## config.mk

```make
export PLATFORM = ihp-sg13g2
export DESIGN_NAME = audio_out_stage
export DESIGN_NICKNAME = d
export VERILOG_FILES = /design/src/rtl/audio_pkg.sv /design/src/rtl/sample_fifo.sv /design/src/rtl/audio_out_stage.sv
export SDC_FILE = /design/constraint.sdc
export NUM_CORES = 1
export LEC_CHECK = 0
export BUFFER_PORTS_ARGS = -buffer_cell sg13g2_buf_2
export CAP_MARGIN = 0
export CORE_AREA = 18 18 266 245
export DETAILED_ROUTE_END_ITERATION = 8
export DIE_AREA = 0 0 284 263
export PLACE_DENSITY = 0.9
export SKIP_LAST_GASP = 1
export SYNTH_ARGS = -nofsm -noshare
export SYNTH_HDL_FRONTEND = slang
export SYNTH_HIERARCHICAL = 1
export SYNTH_SLANG_ARGS = --single-unit
```

## constraint.sdc

```tcl
create_clock -name CLOCK_50 -period 2.8 [get_ports CLOCK_50]
set_input_delay 0.42 -clock CLOCK_50 [delete_from_list [all_inputs] [get_ports CLOCK_50]]
set_output_delay 0.42 -clock CLOCK_50 [all_outputs]
set_load 0.005 [all_outputs]
```

## src/rtl/audio_pkg.sv

```systemverilog
// Shared types and helpers for the audio output stage.
// Optional build macro AUDIO_ADV_SYNC_EN is consumed by audio_out_stage.
package audio_pkg;

   localparam int SAMPLE_W = 24;
   localparam int GAIN_W   = 5;
   localparam logic [GAIN_W-1:0] GAIN_UNITY = 5'd16;

   typedef logic signed [SAMPLE_W-1:0] sample_t;
   typedef logic [GAIN_W-1:0]          gain_t;

   typedef enum logic [1:0] {
      IDLE,
      SCALE,
      OUT
   } out_state_t;

   // Volume 15 maps to unity, so the target never exceeds GAIN_UNITY.
   function automatic gain_t gain_target(input logic i_mute, input logic [3:0] i_vol);
      return i_mute ? gain_t'(0) : gain_t'({1'b0, i_vol} + 5'd1);
   endfunction

   function automatic gain_t gain_step(input gain_t i_cur, input gain_t i_tgt);
      if (i_cur < i_tgt)
         return i_cur + 5'd1;
      else if (i_cur > i_tgt)
         return i_cur - 5'd1;
      else
         return i_cur;
   endfunction

endpackage

```

## src/rtl/sample_fifo.sv

```systemverilog
// Small first-word-fall-through FIFO; dout always shows the oldest entry.
// Callers qualify push/pop against full/empty.
module sample_fifo #(
   parameter int DEPTH = 8,
   parameter int WIDTH = 24
) (
   input  logic             i_clk,
   input  logic             i_rst_n,
   input  logic             i_push,
   input  logic             i_pop,
   input  logic [WIDTH-1:0] i_din,
   output logic [WIDTH-1:0] o_dout,
   output logic             o_full,
   output logic             o_empty
);

   localparam int AW = $clog2(DEPTH);
   localparam int CW = AW + 1;
   localparam logic [AW-1:0] PTR_ONE  = AW'(1);
   localparam logic [CW-1:0] CNT_ONE  = CW'(1);
   localparam logic [CW-1:0] CNT_FULL = CW'(DEPTH);

   logic [WIDTH-1:0] r_mem [DEPTH];
   logic [AW-1:0]    r_wr_ptr;
   logic [AW-1:0]    r_rd_ptr;
   logic [CW-1:0]    r_count;

   // Storage carries no reset so it can map onto distributed RAM.
   always_ff @(posedge i_clk) begin
      if (i_push)
         r_mem[r_wr_ptr] <= i_din;
   end

   always_ff @(posedge i_clk or negedge i_rst_n) begin
      if (!i_rst_n) begin
         r_wr_ptr <= '0;
         r_rd_ptr <= '0;
         r_count  <= '0;
      end else begin
         if (i_push)
            r_wr_ptr <= r_wr_ptr + PTR_ONE;
         if (i_pop)
            r_rd_ptr <= r_rd_ptr + PTR_ONE;
         case ({i_push, i_pop})
            2'b10:   r_count <= r_count + CNT_ONE;
            2'b01:   r_count <= r_count - CNT_ONE;
            default: r_count <= r_count;
         endcase
      end
   end

   assign o_dout  = r_mem[r_rd_ptr];
   assign o_full  = (r_count == CNT_FULL);
   assign o_empty = (r_count == '0);

endmodule

```

## src/rtl/audio_out_stage.sv

```systemverilog
// Mixer-to-codec output stage: FIFO, ramped master gain/mute, codec write handshake.
// Define AUDIO_ADV_SYNC_EN to treat sample_valid as a raw asynchronous advance clock.
module audio_out_stage #(
   parameter int DEPTH    = 8,
   parameter int SAMPLE_W = audio_pkg::SAMPLE_W,
   parameter int OVF_W    = 8
) (
   input  logic                CLOCK_50,
   input  logic                reset,
   input  logic [SAMPLE_W-1:0] sample_in,
   input  logic                sample_valid,
   input  logic [3:0]          master_vol,
   input  logic                mute,
   input  logic                write_ready,
   output logic                write,
   output logic [SAMPLE_W-1:0] writedata_left,
   output logic [SAMPLE_W-1:0] writedata_right,
   output logic                fifo_full,
   output logic [OVF_W-1:0]    overflow_cnt
);

   import audio_pkg::*;

   localparam int PW = SAMPLE_W + 5;
   localparam logic [OVF_W-1:0] OVF_ONE = OVF_W'(1);

   logic                       w_push_stb;
   logic [SAMPLE_W-1:0]        w_push_data;
   logic                       w_push;
   logic                       w_pop;
   logic                       w_drop;
   logic                       w_fifo_full;
   logic                       w_fifo_empty;
   logic [SAMPLE_W-1:0]        w_fifo_dout;
   logic signed [PW-1:0]       w_product;
   logic signed [SAMPLE_W-1:0] w_scaled;
   logic                       w_unused_bits;

   out_state_t                 r_state;
   logic signed [SAMPLE_W-1:0] r_sample;
   logic signed [SAMPLE_W-1:0] r_wdata;
   gain_t                      r_gain;
   logic [OVF_W-1:0]           r_ovf;

`ifdef AUDIO_ADV_SYNC_EN
   logic                r_sync1;
   logic                r_sync2;
   logic                r_sync3;
   logic                r_push_stb;
   logic [SAMPLE_W-1:0] r_push_data;

   // sample_in must be stable around the raw edge; it is captured with the detected edge.
   always_ff @(posedge CLOCK_50 or negedge reset) begin
      if (!reset) begin
         r_sync1     <= 1'b0;
         r_sync2     <= 1'b0;
         r_sync3     <= 1'b0;
         r_push_stb  <= 1'b0;
         r_push_data <= '0;
      end else begin
         r_sync1    <= sample_valid;
         r_sync2    <= r_sync1;
         r_sync3    <= r_sync2;
         r_push_stb <= r_sync2 & ~r_sync3;
         if (r_sync2 & ~r_sync3)
            r_push_data <= sample_in;
      end
   end

   assign w_push_stb  = r_push_stb;
   assign w_push_data = r_push_data;
`else
   assign w_push_stb  = sample_valid;
   assign w_push_data = sample_in;
`endif

   // A push into a full FIFO still succeeds when the FSM pops in the same cycle.
   assign w_pop  = (r_state == IDLE) && !w_fifo_empty;
   assign w_push = w_push_stb && (!w_fifo_full || w_pop);
   assign w_drop = w_push_stb && w_fifo_full && !w_pop;

   sample_fifo #(
      .DEPTH (DEPTH),
      .WIDTH (SAMPLE_W)
   ) u_fifo (
      .i_clk   (CLOCK_50),
      .i_rst_n (reset),
      .i_push  (w_push),
      .i_pop   (w_pop),
      .i_din   (w_push_data),
      .o_dout  (w_fifo_dout),
      .o_full  (w_fifo_full),
      .o_empty (w_fifo_empty)
   );

   // g <= 16, so bits [SAMPLE_W+3:4] hold the floored, non-saturating result.
   assign w_product     = PW'(r_sample) * PW'($signed({1'b0, r_gain}));
   assign w_scaled      = w_product[SAMPLE_W+3:4];
   assign w_unused_bits = ^{w_product[PW-1:SAMPLE_W+4], w_product[3:0]};

   always_ff @(posedge CLOCK_50 or negedge reset) begin
      if (!reset) begin
         r_state  <= IDLE;
         r_sample <= '0;
         r_wdata  <= '0;
         r_gain   <= '0;
      end else begin
         case (r_state)
            IDLE: begin
               if (!w_fifo_empty) begin
                  r_sample <= w_fifo_dout;
                  r_state  <= SCALE;
               end
            end
            SCALE: begin
               r_wdata <= w_scaled;
               r_gain  <= gain_step(r_gain, gain_target(mute, master_vol));
               r_state <= OUT;
            end
            OUT: begin
               if (write_ready)
                  r_state <= IDLE;
            end
            default: r_state <= IDLE;
         endcase
      end
   end

   always_ff @(posedge CLOCK_50 or negedge reset) begin
      if (!reset)
         r_ovf <= '0;
      else if (w_drop && (r_ovf != '1))
         r_ovf <= r_ovf + OVF_ONE;
   end

   // OUT always returns to IDLE after a write, so strobes can never be adjacent.
   assign write           = (r_state == OUT) && write_ready;
   assign writedata_left  = r_wdata;
   assign writedata_right = r_wdata;
   assign fifo_full       = w_fifo_full;
   assign overflow_cnt    = r_ovf;

endmodule

```

# [After elaboration in Yosys (flattened, before gate mapping)]
# Memories as Yosys holds them, arrays and structs flattened. A register that Yosys moved wholly into a read port is not among the register bits.
# Index checks and enable logic that the tools add are counted.
[totals] ramBits=192 out_inout_bits=58 latch_bits=0 rom_bits=0 input_bits=33 mem_count=1 regBits=49
[classes] n_lt_le_gt_ge=2 n_div=0 n_mul=1 n_eq_ne=8 bitwise_logic=1 muxes=9 reduce_logical=18 add_sub_neg=8 n_shift=0
[mem_list] memory="u_fifo.r_mem" words=8 width=24 read_ports=1 rd_ports_with_merged_regs=1 write_ports=1 line="sample_fifo.sv:23" source="logic [WIDTH-1:0] r_mem [DEPTH];"
[ops] operator="multiplier 24 x 6 -> 28 bit" count=1
[ops] operator="two-way mux 5 bit" count=3
[ops] operator="adder 8 x 1 -> 8 bit (second input constant)" count=1
[ops] operator="inequality test 8 bit (second input constant)" count=1
[ops] operator="case mux 4 bit (2 select lines)" count=1
[ops] operator="adder 3 x 1 -> 3 bit (second input constant)" count=2
[ops] operator="logical AND 1 bit" count=6
[ops] operator="case mux 2 bit (3 select lines)" count=1
[ops] operator="AND reduction 2 bit" count=3
[ops] operator="adder 4 x 1 -> 5 bit (second input constant)" count=1
[ops] operator="adder 5 x 1 -> 5 bit (second input constant)" count=1
[ops] operator="> comparator 5 bit" count=1
[ops] operator="less-than comparator 5 bit" count=1
[ops] operator="subtractor 5 x 1 -> 5 bit (second input constant)" count=1
[ops] operator="adder 4 x 1 -> 4 bit (second input constant)" count=1
[ops] operator="== test 2 x 1 -> 1 bit (second input constant)" count=2
[ops] operator="== test 2 bit (second input constant)" count=2
[ops] operator="== test 4 bit (second input constant)" count=1
[ops] operator="logical NOT 1 bit" count=4
[ops] operator="logical NOT 4 bit" count=1
[ops] operator="two-way mux 2 bit" count=2
[ops] operator="inequality test 2 bit (second input constant)" count=2
[ops] operator="nonzero test 2 bit" count=2
[ops] operator="subtractor 4 x 1 -> 4 bit (second input constant)" count=1
[ops] operator="4 further kinds" count=5

# [Logic depth before layout (Yosys ltp)]
# Gate-level depths: netlist of run 1.
[depth] word_depth=7 mapped_depth=23 mapped_depth_nobuf=20

# [Hierarchy]
# Netlist of run 1, hierarchy kept.
[by_module_without_submodules] mod="sample_fifo" n_inst=1 area_per_inst_um2=16866.6 cells_per_inst=573
[by_module_without_submodules] mod="audio_out_stage" n_inst=1 area_per_inst_um2=13813.4 cells_per_inst=1116

# [Worst setup path before layout of run 1]
# No wires, ideal clock.
[synth_timing] path_type="register to register" start="reg r_sample[9], read port of u_fifo.r_mem" end="reg r_wdata[22] (netlist: writedata_left[22])" arrival_ps=2630 path_stages_with_launch=22 t_required_ps=2672 synth_period_minus_slack_ps=2759 setup_slack_ps=41 setup_time_ps=128 path_cell_list="dfrbpq_1 -> buf_8 -> and2_1 -> mux2_1 -> a22oi_1 -> xor2_1 -> xnor2_1 -> xnor2_1 -> xnor2_1 -> or2_1 -> nor4_1 -> a22oi_1 -> o21ai_1 -> a21o_1 -> and4_2 -> a21oi_1 -> o21ai_1 -> nand2b_2 -> nor3_2 -> o21ai_1 -> xnor2_1 -> o21ai_1"
[synth_via] elab_chain_len=1
[synth_rtl] item="from (decl)" line="audio_out_stage.sv:40" source="logic signed [SAMPLE_W-1:0] r_sample;"
[synth_rtl] item="multiplier 24 x 6 -> 28 bit" line="audio_out_stage.sv:97" source="assign w_product = PW'(r_sample) * PW'($signed({1'b0, r_gain}));"
[synth_rtl] item="to (signal assigned)" line="audio_out_stage.sv:116" source="r_wdata <= w_scaled;"
[synth_rtl] item="to (decl)" line="audio_out_stage.sv:41" source="logic signed [SAMPLE_W-1:0] r_wdata;"
# No other way between the ends.
# A chain may end at the register's enable or synchronous reset.

# [Worst setup path after layout of run 1]
# Same ends and word-level chain as after synthesis.

==> flow_summary.ini, run 1 <==
[global_routing]
global_route.overflow_total = 0
global_route_wire_length_before_repair_um = 92500
track_usage_pct = 10.2
grt_start_max_net_pins = 9
first_global_vias = 13700
number_of_antenna_violations_at_the_first_check_in_global_routing = 0

[finish]
num-nets-final = 2284
final_area_mm2 = 0.0365
drive_gt1_share_pct = 11.5
final.fill_count = 2403
regArea_mm2 = 0.0130
antenna_cells_inserted = 0
flow.area_growth_from_synthesis_pct = 19.0
finish.utilization_pct = 66.1
multiInputGateArea_mm2 = 0.0159

[detailed_routing]
detailroute.wirelength.metal4_um = 3650
vias = 14100
drt_pre_antenna_iters = 5
wl_per_cell_um = 26.7
wirelength_um = 60400
initialDrtViolationCount = 1022
postRouteAntennaNets = 0
via_per_inst = 6.24
routed-wl-metal3_um = 23700
drc_errors = 0
topRoutingLayerUsed = Metal4
routedLengthmetal2_um = 33000

[sta]
setup_viol = 6
final_critical_path_setup_slack_ns = -0.234
final_min_period_over_clock_period_pct = 108
worst_pin_slew_ns = 0.471
fin_worst_skew_ns = 0.0169
fanout_violations = 0
hold_violations = 0
rsz0062_at_grt = yes
report.final.slew_viol_count = 0
timing.final.crit_period_ns = 3.03
clock.fmax_mhz = 330
timing.max_slew.rel_slack_pct = 81.2

[floorplanning]
start_util_pct = 55.5
num_tap_cells = 0
floorplan.die_area_mm2 = 0.0747
design.portCount = 91
die_height_um = 263
die-width_um = 284
placement_rows = 59
core_ar_mm2 = 0.0552

[cts]
cts_tree = done
post_cts_hold_buffer_count = 0
cts_inserted_buffers = 43
clk_path_buf_depth = 3
clk_latency_ns = 0.31
clock_slew_at_the_register_clock_pins_of_the_worst_setup_and_hold_paths_ns = 0.03
cts.root.buffer_cell = buf_8
ctsHtreeMaxLevel = 3
cts.sinks = 265

[worst_setup_path]
timing.critical_path.required_ns = 2.98
timing.reg2reg.setup_slack_ns = -0.23
slowest_delay_ns = 0.23
critical_path.cell_chain = buf_2 -> nand4_1 -> buf_1 -> and4_1 -> mux2_1 -> o21ai_1 -> nand4_1 -> a21oi_1 -> a221oi_1 -> buf_1 -> nand3_1 -> a22oi_1 -> o21ai_1 -> a21o_1 -> and4_2 -> a21oi_2 -> o21ai_1 -> nand2b_2 -> nor3_2 -> o21ai_1 -> xnor2_1 -> o21ai_1
kind_of_end_point_of_the_critical_path = flop
crit_path_start_kind = flop
cp_max_stage_cell = nand4_1
worst-endpoint-arrival_ns = 3.21
critical_path_start_end_classification = flop to flop
timing.critical_path.mode_cell = o21ai_1
worst-path-max-fanout = 8

[worst_hold_path]
hp-class = input port to flop

[synth]
syn_area_per_cell_um2 = 18.2
postSynth.topFlopCell = dfrbpq_1
ys_seq_area_share_pct = 42.3
postSynthCellCount = 1689
post_synth_instance_area_mm2 = 0.0307
synthDistinctLibCells = 38
synth_seq_cells = 265
yosys_warnings = 4

[status]
outcome = complete, but fails checks
failed_checks = setup timing

[place]
dpl-instance-area_mm2 = 0.0335
finalWeightedCongestion = 0.467
place.port_buffers = 90
hpwl_um = 43400

[job]
cap_violations = 0
## worst paths after layout
check                             startpoint            endpoint  depth (start not counted)
max reg2reg                      r_sample[9]  writedata_left[22]                         22
min                              write_ready          r_state[1]                          2
max in group asynchronous              reset     overflow_cnt[2]                          4
min reg2reg                writedata_left[9]   writedata_left[9]                          2
max                              r_sample[9]  writedata_left[22]                         22
min in group asynchronous              reset   writedata_left[1]                          1
## worst max-delay path: cells and delay by family, from the launching register on
kind                      cells  cell delay [ns]
AOI/OAI and AO/OA            10             1.17
xor gates and xnor gates      1             0.10
buffers and inverters         3             0.39
DFF                           1             0.20
muxes                         1             0.13
and+or+nand+nor               7             0.91
## sequential cells by signal, indices dropped and copies added, names as in the netlist
name / flops
overflow_cnt: 8
r_gain: 5
r_sample: 24
r_state: 2
u_fifo/r_count: 4
u_fifo/r_mem: 192
u_fifo/r_rd_ptr: 3
u_fifo/r_wr_ptr: 3
writedata_left: 24
## cells by family (layout without fill, tap and decap cells)
family,Yosys count,count (layout),synth area share [%]
simple gates,492,492,13.8
mux,297,297,20.7
compound gates,268,268,8.61
flops,265,265,42.3
buf+inv,194,571,6.46
xor+xnor,172,172,8.14
other cells,1,192,0.0237
## cells in the final DEF (no fill, tap or decap), types with 33 or more instances in the layout
cell / Yosys / routed
and2_1: 36 / 35
inv_1: 32 / 33
a21oi_1: 45 / 39
buf_16: 3 / 42
xnor2_1: 125 / 125
mux2_1: 249 / 249
dfrbpq_1: 265 / 259
nand2b_1: 43 / 43
buf_1: 98 / 343
nor2_1: 68 / 65
a22oi_1: 40 / 40
buf_2: 23 / 133
tiehi: 1 / 192
nand2_1: 171 / 157
xor2_1: 47 / 47
o21ai_1: 148 / 148
mux4_1: 48 / 48
## synth_stat cells, types with 3 or more instances
cell	number	area, µm²
buf_2	23	209
xor2_1	47	682
nand2b_1	43	390
a21oi_1	45	408
nor2b_1	24	218
nand3b_1	6	76.2
buf_16	3	136
mux4_1	48	1830
inv_1	32	174
and2_1	36	327
nand3_1	26	236
or2_1	31	281
and3_1	3	38.1
a22oi_1	40	434
a21o_1	28	356
mux2_1	249	4520
nand2_2	14	152
buf_8	22	519
nor3_1	27	245
buf_4	16	232
nand2_1	171	1240
or3_1	5	63.5
nand4_1	20	218
o21ai_1	148	1340
nor2_1	68	494
nor2_2	4	43.5
buf_1	98	711
dfrbpq_1	265	13000
nor4_1	6	65.3
a221oi_1	5	72.6
xnor2_1	125	1810
## through the flow
step           hold WS (ns)  worst slack, ns  TNS (ns)  std cells
2_1_floorplan         0.260           0.0415         0       1880
3_3_place_gp          0.272          -0.0634    -0.111       2119
3_5_place_dp          0.286           -0.200    -0.704       2119
4_1_cts               0.248          -0.0661    -0.155       2217
5_1_grt               0.247           -0.468     -2.94       2257
6_report              0.277           -0.234     -1.03       2257
## layout make-up
type / instances / area share [%]
multi-input cells: 1229 / 43.5
inverters: 32 / 0.477
clock inverters: 1 / 0.0149
repair buffers: 488 / 11.0
clock buffers: 50 / 5.68
flip-flops and latches: 265 / 35.6
tie cells: 192 / 3.82
## metal layers
metal	track usage [%]	vias up
Metal3	14.3	573
Metal4	0.752	0
Metal2	27.2	6490
Metal5	0	-
Metal1	-	7026
## repair_timing
| item | in CTS | in global routing |
|---|---|---|
| resized for setup | 30 | 42 |
| pin swaps | 39 | 48 |
| endpoints found under the setup margin | 6 | 14 |
| setup buffers | 48 | 44 |
Power of run 1 is not shown: default switching activity piles up to over one toggle a cycle in this logic, so the estimate is an artifact.
==> run 2: changes to the inputs <==
PLACE_DENSITY = 0.75   (was 0.9)
==> run 2 against run 1 <==
Effect of this change:
- the flow still finishes with violations (setup timing)
- clock-buffer cell count unchanged
- sequential share of layout area about the same
- register-to-register slack improved by 0.11 ns
- global-route usage decreased by 0.68 points
- maximum frequency increased by 3.7%
- flip-flop and latch count unchanged
- hold slack got worse by 0.019 ns
- non-clock buffer count decreased by 9
- critical path depth increased by 4
- core utilization about the same
- worst setup slack improved by 0.11 ns
- first-iteration DRC count decreased by 19%
- highest routed layer unchanged
==> flow_summary.ini, run 2 (synthesis gave the netlist of run 1 again) <==
[floorplanning]
die_height_um = 263
floorplan.die_area_mm2 = 0.0747
start_util_pct = 55.5
core_ar_mm2 = 0.0552
num_tap_cells = 0
placement_rows = 59
die-width_um = 284
design.portCount = 91

[cts]
clk_latency_ns = 0.31
post_cts_hold_buffer_count = 0
cts.root.buffer_cell = buf_8
cts.sinks = 265
cts_inserted_buffers = 43
clock_slew_at_the_register_clock_pins_of_the_worst_setup_and_hold_paths_ns = 0.03
clk_path_buf_depth = 3
cts_tree = done
ctsHtreeMaxLevel = 3

[worst_hold_path]
hp-class = input port to flop
whs_path_depth = 2
hold_start = write_ready
worstHoldEndpoint = r_state[1]

[worst_setup_path]
r2r.worst_path.cells = 26
worst-endpoint-arrival_ns = 3.11
kind_of_end_point_of_the_critical_path = flop
slowest_delay_ns = 0.19
crit_path_start_kind = flop
timing.critical_path.mode_cell = buf_1
regToRegStartpoint = r_gain[1]
worst-path-max-fanout = 8
critical_path_start_end_classification = flop to flop
cp_top_family = buffers and inverters
timing.critical_path.required_ns = 2.99
cp_max_stage_cell = dfrbpq_2
worst_path_bufs_invs = 9
crit-reg2reg-capture = writedata_left[19]
timing.reg2reg.setup_slack_ns = -0.13
cp.depth = 26

[status]
outcome = complete, but fails checks
failed_checks = setup timing

[job]
cap_violations = 0

[finish]
num-nets-final = 2275
largest_register_ff_count = 192
drive_gt1_share_pct = 11.8
final_area_mm2 = 0.0365
antenna_cells_inserted = 0
mostFrequentLayoutCells = buf_1, dfrbpq_1, mux2_1
top_register = u_fifo/r_mem
final_common_cell = buf_1
flow.area_growth_from_synthesis_pct = 18.9

[global_routing]
globalRoute.busiestLayer = Metal2
metal4_track_usage_gr_pct = 0.145
global_route.overflow_total = 0
grt_start_max_net_pins = 9
number_of_antenna_violations_at_the_first_check_in_global_routing = 0
first_global_vias = 13500
track_usage_pct = 9.50
use_metal3_pct = 14.7
use_metal2_pct = 24.2
global_route_wire_length_before_repair_um = 87000

[detailed_routing]
drt_pre_antenna_iters = 4
wl_per_cell_um = 24.5
vias = 13300
via_per_inst = 5.90
postRouteAntennaNets = 0
initialDrtViolationCount = 831
drc_errors = 0
wirelength_um = 55000

[sta]
final_min_period_over_clock_period_pct = 104
fanout_violations = 0
fin_worst_skew_ns = 0.0107
final_critical_path_setup_slack_ns = -0.126
timing.max_slew.rel_slack_pct = 76.6
hold_violations = 0
report.final.slew_viol_count = 0
worst_pin_slew_ns = 0.587
setup_viol = 5
rsz0062_at_grt = yes
clock.fmax_mhz = 342
timing.final.crit_period_ns = 2.93

[place]
finalWeightedCongestion = 0.455
place.port_buffers = 90
dpl-instance-area_mm2 = 0.0336
hpwl_um = 41400
==> run 2: what timing repair did <==
action | in CTS | in global routing
pin swaps | 40 | 60
setup buffers | 48 | 26
resized for setup | 37 | 33
setup endpoints to repair | 5 | 13
==> run 2: final cells by class <==
cell class	instances	area, µm²
Clock buffer	50	2070
Clock inverter	1	5.44
Fill cell	2581	18700
Inverter	32	174
Multi-Input combinational cell	1229	15900
Sequential cell	265	13000
Tie cell	192	1390
Timing Repair Buffer	479	3980
==> run 2: metal layers <==
layer / vias to the layer above / routed length [µm]
Metal1: 7003 / -
Metal2: 5994 / 30100
Metal3: 274 / 23500
Metal4: 0 / 1380
Metal5: - / 0
==> run 2: worst max-delay path by stage <==
stage / to / slack [ns] / from
6_report: writedata_left[19] / -0.13 / r_gain[1]
5_1_grt: writedata_left[21] / -0.35 / r_gain[4]
4_1_cts: writedata_left[22] / -0.002 / r_gain[0]
3_5_place_dp: writedata_left[23] / -0.14 / r_gain[2]
3_3_place_gp: writedata_left[22] / -0.1 / r_gain[2]
2_1_floorplan: writedata_left[22] / 0.04 / r_sample[9]
==> run 2: metrics by stage <==
step                 TNS, ns  hold slack [ns]  setup slack (ns)  utilization [%]  cells
floorplan                  0            0.260            0.0415                -   1880
global placement      -0.121            0.272           -0.0965             60.9   2131
detailed placement    -0.493            0.281            -0.138             60.9   2131
CTS                 -0.00413            0.237          -0.00216             65.5   2229
global route           -2.26            0.236            -0.354             66.1   2248
finish                -0.511            0.258            -0.126             66.1   2248
Power of run 2 is left out for the same reason.
==> run 3: changes to the inputs <==
TNS_END_PERCENT = 20   (was not set)
==> run 3 against run 2 <==
Effect of this change:
- the run still ends with setup timing unresolved
- critical path depth fell by 2
- global-route usage unchanged
- hold slack gained 0.0034 ns
- largest cell class unchanged
==> flow_summary.ini, run 3 (synthesis gave the netlist of run 1 again) <==
[status]
outcome = complete, but fails checks
failed_checks = setup timing

[global_routing]
first_global_vias = 13500
track_usage_pct = 9.50
use_metal2_pct = 24.2
global_route_wire_length_before_repair_um = 87000
use_metal3_pct = 14.7
global_route.overflow_total = 0
number_of_antenna_violations_at_the_first_check_in_global_routing = 0
metal4_track_usage_gr_pct = 0.145
globalRoute.busiestLayer = Metal2
grt_start_max_net_pins = 9

[detailed_routing]
initialDrtViolationCount = 755
vias = 13300
routedLengthmetal2_um = 29800
detailroute.wirelength.metal4_um = 1510
via_per_inst = 5.92
wirelength_um = 54800
postRouteAntennaNets = 0
drc_errors = 0
drt_pre_antenna_iters = 4
wl_per_cell_um = 24.4
routed-wl-metal3_um = 23500

[cts]
cts.root.buffer_cell = buf_8
clock_slew_at_the_register_clock_pins_of_the_worst_setup_and_hold_paths_ns = 0.03
post_cts_hold_buffer_count = 0
cts_inserted_buffers = 43
cts_tree = done
cts.sinks = 265
clk_path_buf_depth = 3
ctsHtreeMaxLevel = 3
clk_latency_ns = 0.31

[finish]
drive_gt1_share_pct = 11.1
flow.area_growth_from_synthesis_pct = 18.5
mostFrequentLayoutCells = buf_1, dfrbpq_1, mux2_1
finish.utilization_pct = 65.8
antenna_cells_inserted = 0
final_common_cell = buf_1
top_register = u_fifo/r_mem
num-nets-final = 2268
largest_register_ff_count = 192
post_layout_nonfiller_instances = 2241

[place]
finalWeightedCongestion = 0.455
hpwl_um = 41400
post-place-ws_ns = -0.138
place.port_buffers = 90
dpl.cell_count = 2131

[floorplanning]
die_height_um = 263
placement_rows = 59
design.portCount = 91
floorplan.die_area_mm2 = 0.0747
num_tap_cells = 0
start_util_pct = 55.5
die-width_um = 284
core_ar_mm2 = 0.0552

[worst_setup_path]
cp_top_family = compound AO/OA/AOI/OAI gates
slowest_delay_ns = 0.19
timing.critical_path.required_ns = 2.97
worst_path_bufs_invs = 4
worst-endpoint-arrival_ns = 3.09
crit_path_start_kind = flop
critical_path.cell_chain = buf_2 -> buf_8 -> nand2_2 -> xor2_1 -> xnor2_1 -> xnor2_1 -> xor2_1 -> xnor2_1 -> buf_2 -> buf_1 -> nand3_1 -> nand4_1 -> a21o_1 -> a22oi_1 -> o21ai_1 -> a21o_1 -> and4_2 -> a21oi_2 -> o21ai_1 -> nand2b_2 -> nor3_2 -> o21ai_1 -> xnor2_1 -> o21ai_1
cp_max_stage_cell = dfrbpq_2
worst-path-max-fanout = 8
kind_of_end_point_of_the_critical_path = flop
critical_path_start_end_classification = flop to flop

[worst_hold_path]
hp-class = input port to flop

[sta]
final_critical_path_setup_slack_ns = -0.115
setup_viol = 6
clock.fmax_mhz = 343
fanout_violations = 0
timing.max_slew.rel_slack_pct = 76.6
report.final.slew_viol_count = 0
fin_worst_skew_ns = 0.0117
timing.final.crit_period_ns = 2.92
final_min_period_over_clock_period_pct = 104
hold_violations = 0
worst_pin_slew_ns = 0.587
setup_total_negative_slack_ns = -0.341
rsz0062_at_grt = yes

[job]
cap_violations = 0
==> run 3: cell types whose count changed in the layout (fill, tap and decap cells not counted), sizes merged <==
cell and delta:
buf -7
==> run 3: path summary, 6_finish.rpt <==
check / start / to / slack [ns] / cells past startpoint
worst max-delay path: r_gain[1] / writedata_left[22] / -0.12 / 24
worst min-delay path: write_ready / r_state[1] / 0.26 / 2
worst max register to register: r_gain[1] / writedata_left[22] / -0.12 / 24
worst min register to register: writedata_left[10] / writedata_left[10] / 0.29 / 2
max in group asynchronous: reset / u_fifo/r_wr_ptr[2] / 1.65 / 4
min in group asynchronous: reset / writedata_left[2] / 0.38 / 1
==> run 3: metrics by stage <==
stage	area (µm²)	hold WS [ns]
2_1_floorplan	32100	0.260
5_1_grt	36400	0.236
4_1_cts	36200	0.237
6_report	36400	0.261
3_3_place_gp	33600	0.272
3_5_place_dp	33600	0.281
==> run 3: area by class of cell <==
cell class                      instances  area, µm²
Inverter                               32        174
Tie cell                              192       1390
Clock buffer                           50       2070
Sequential cell                       265      13000
Fill cell                            2587      18900
Multi-Input combinational cell       1229      15800
Timing Repair Buffer                  472       3900
Clock inverter                          1       5.44
==> run 3: timing repair <==
item	CTS	global route
setup endpoints to repair	5	13
pin swaps	40	43
gates resized for setup	37	15
setup buffers	48	18
==> run 3: layer usage <==
metal   share of wire, %  vias to the layer above
Metal5                 0                        -
Metal3                43                      280
Metal4               2.8                        0
Metal2                54                     5991
Metal1                 -                     6991
Power of run 3 is left out for the same reason.
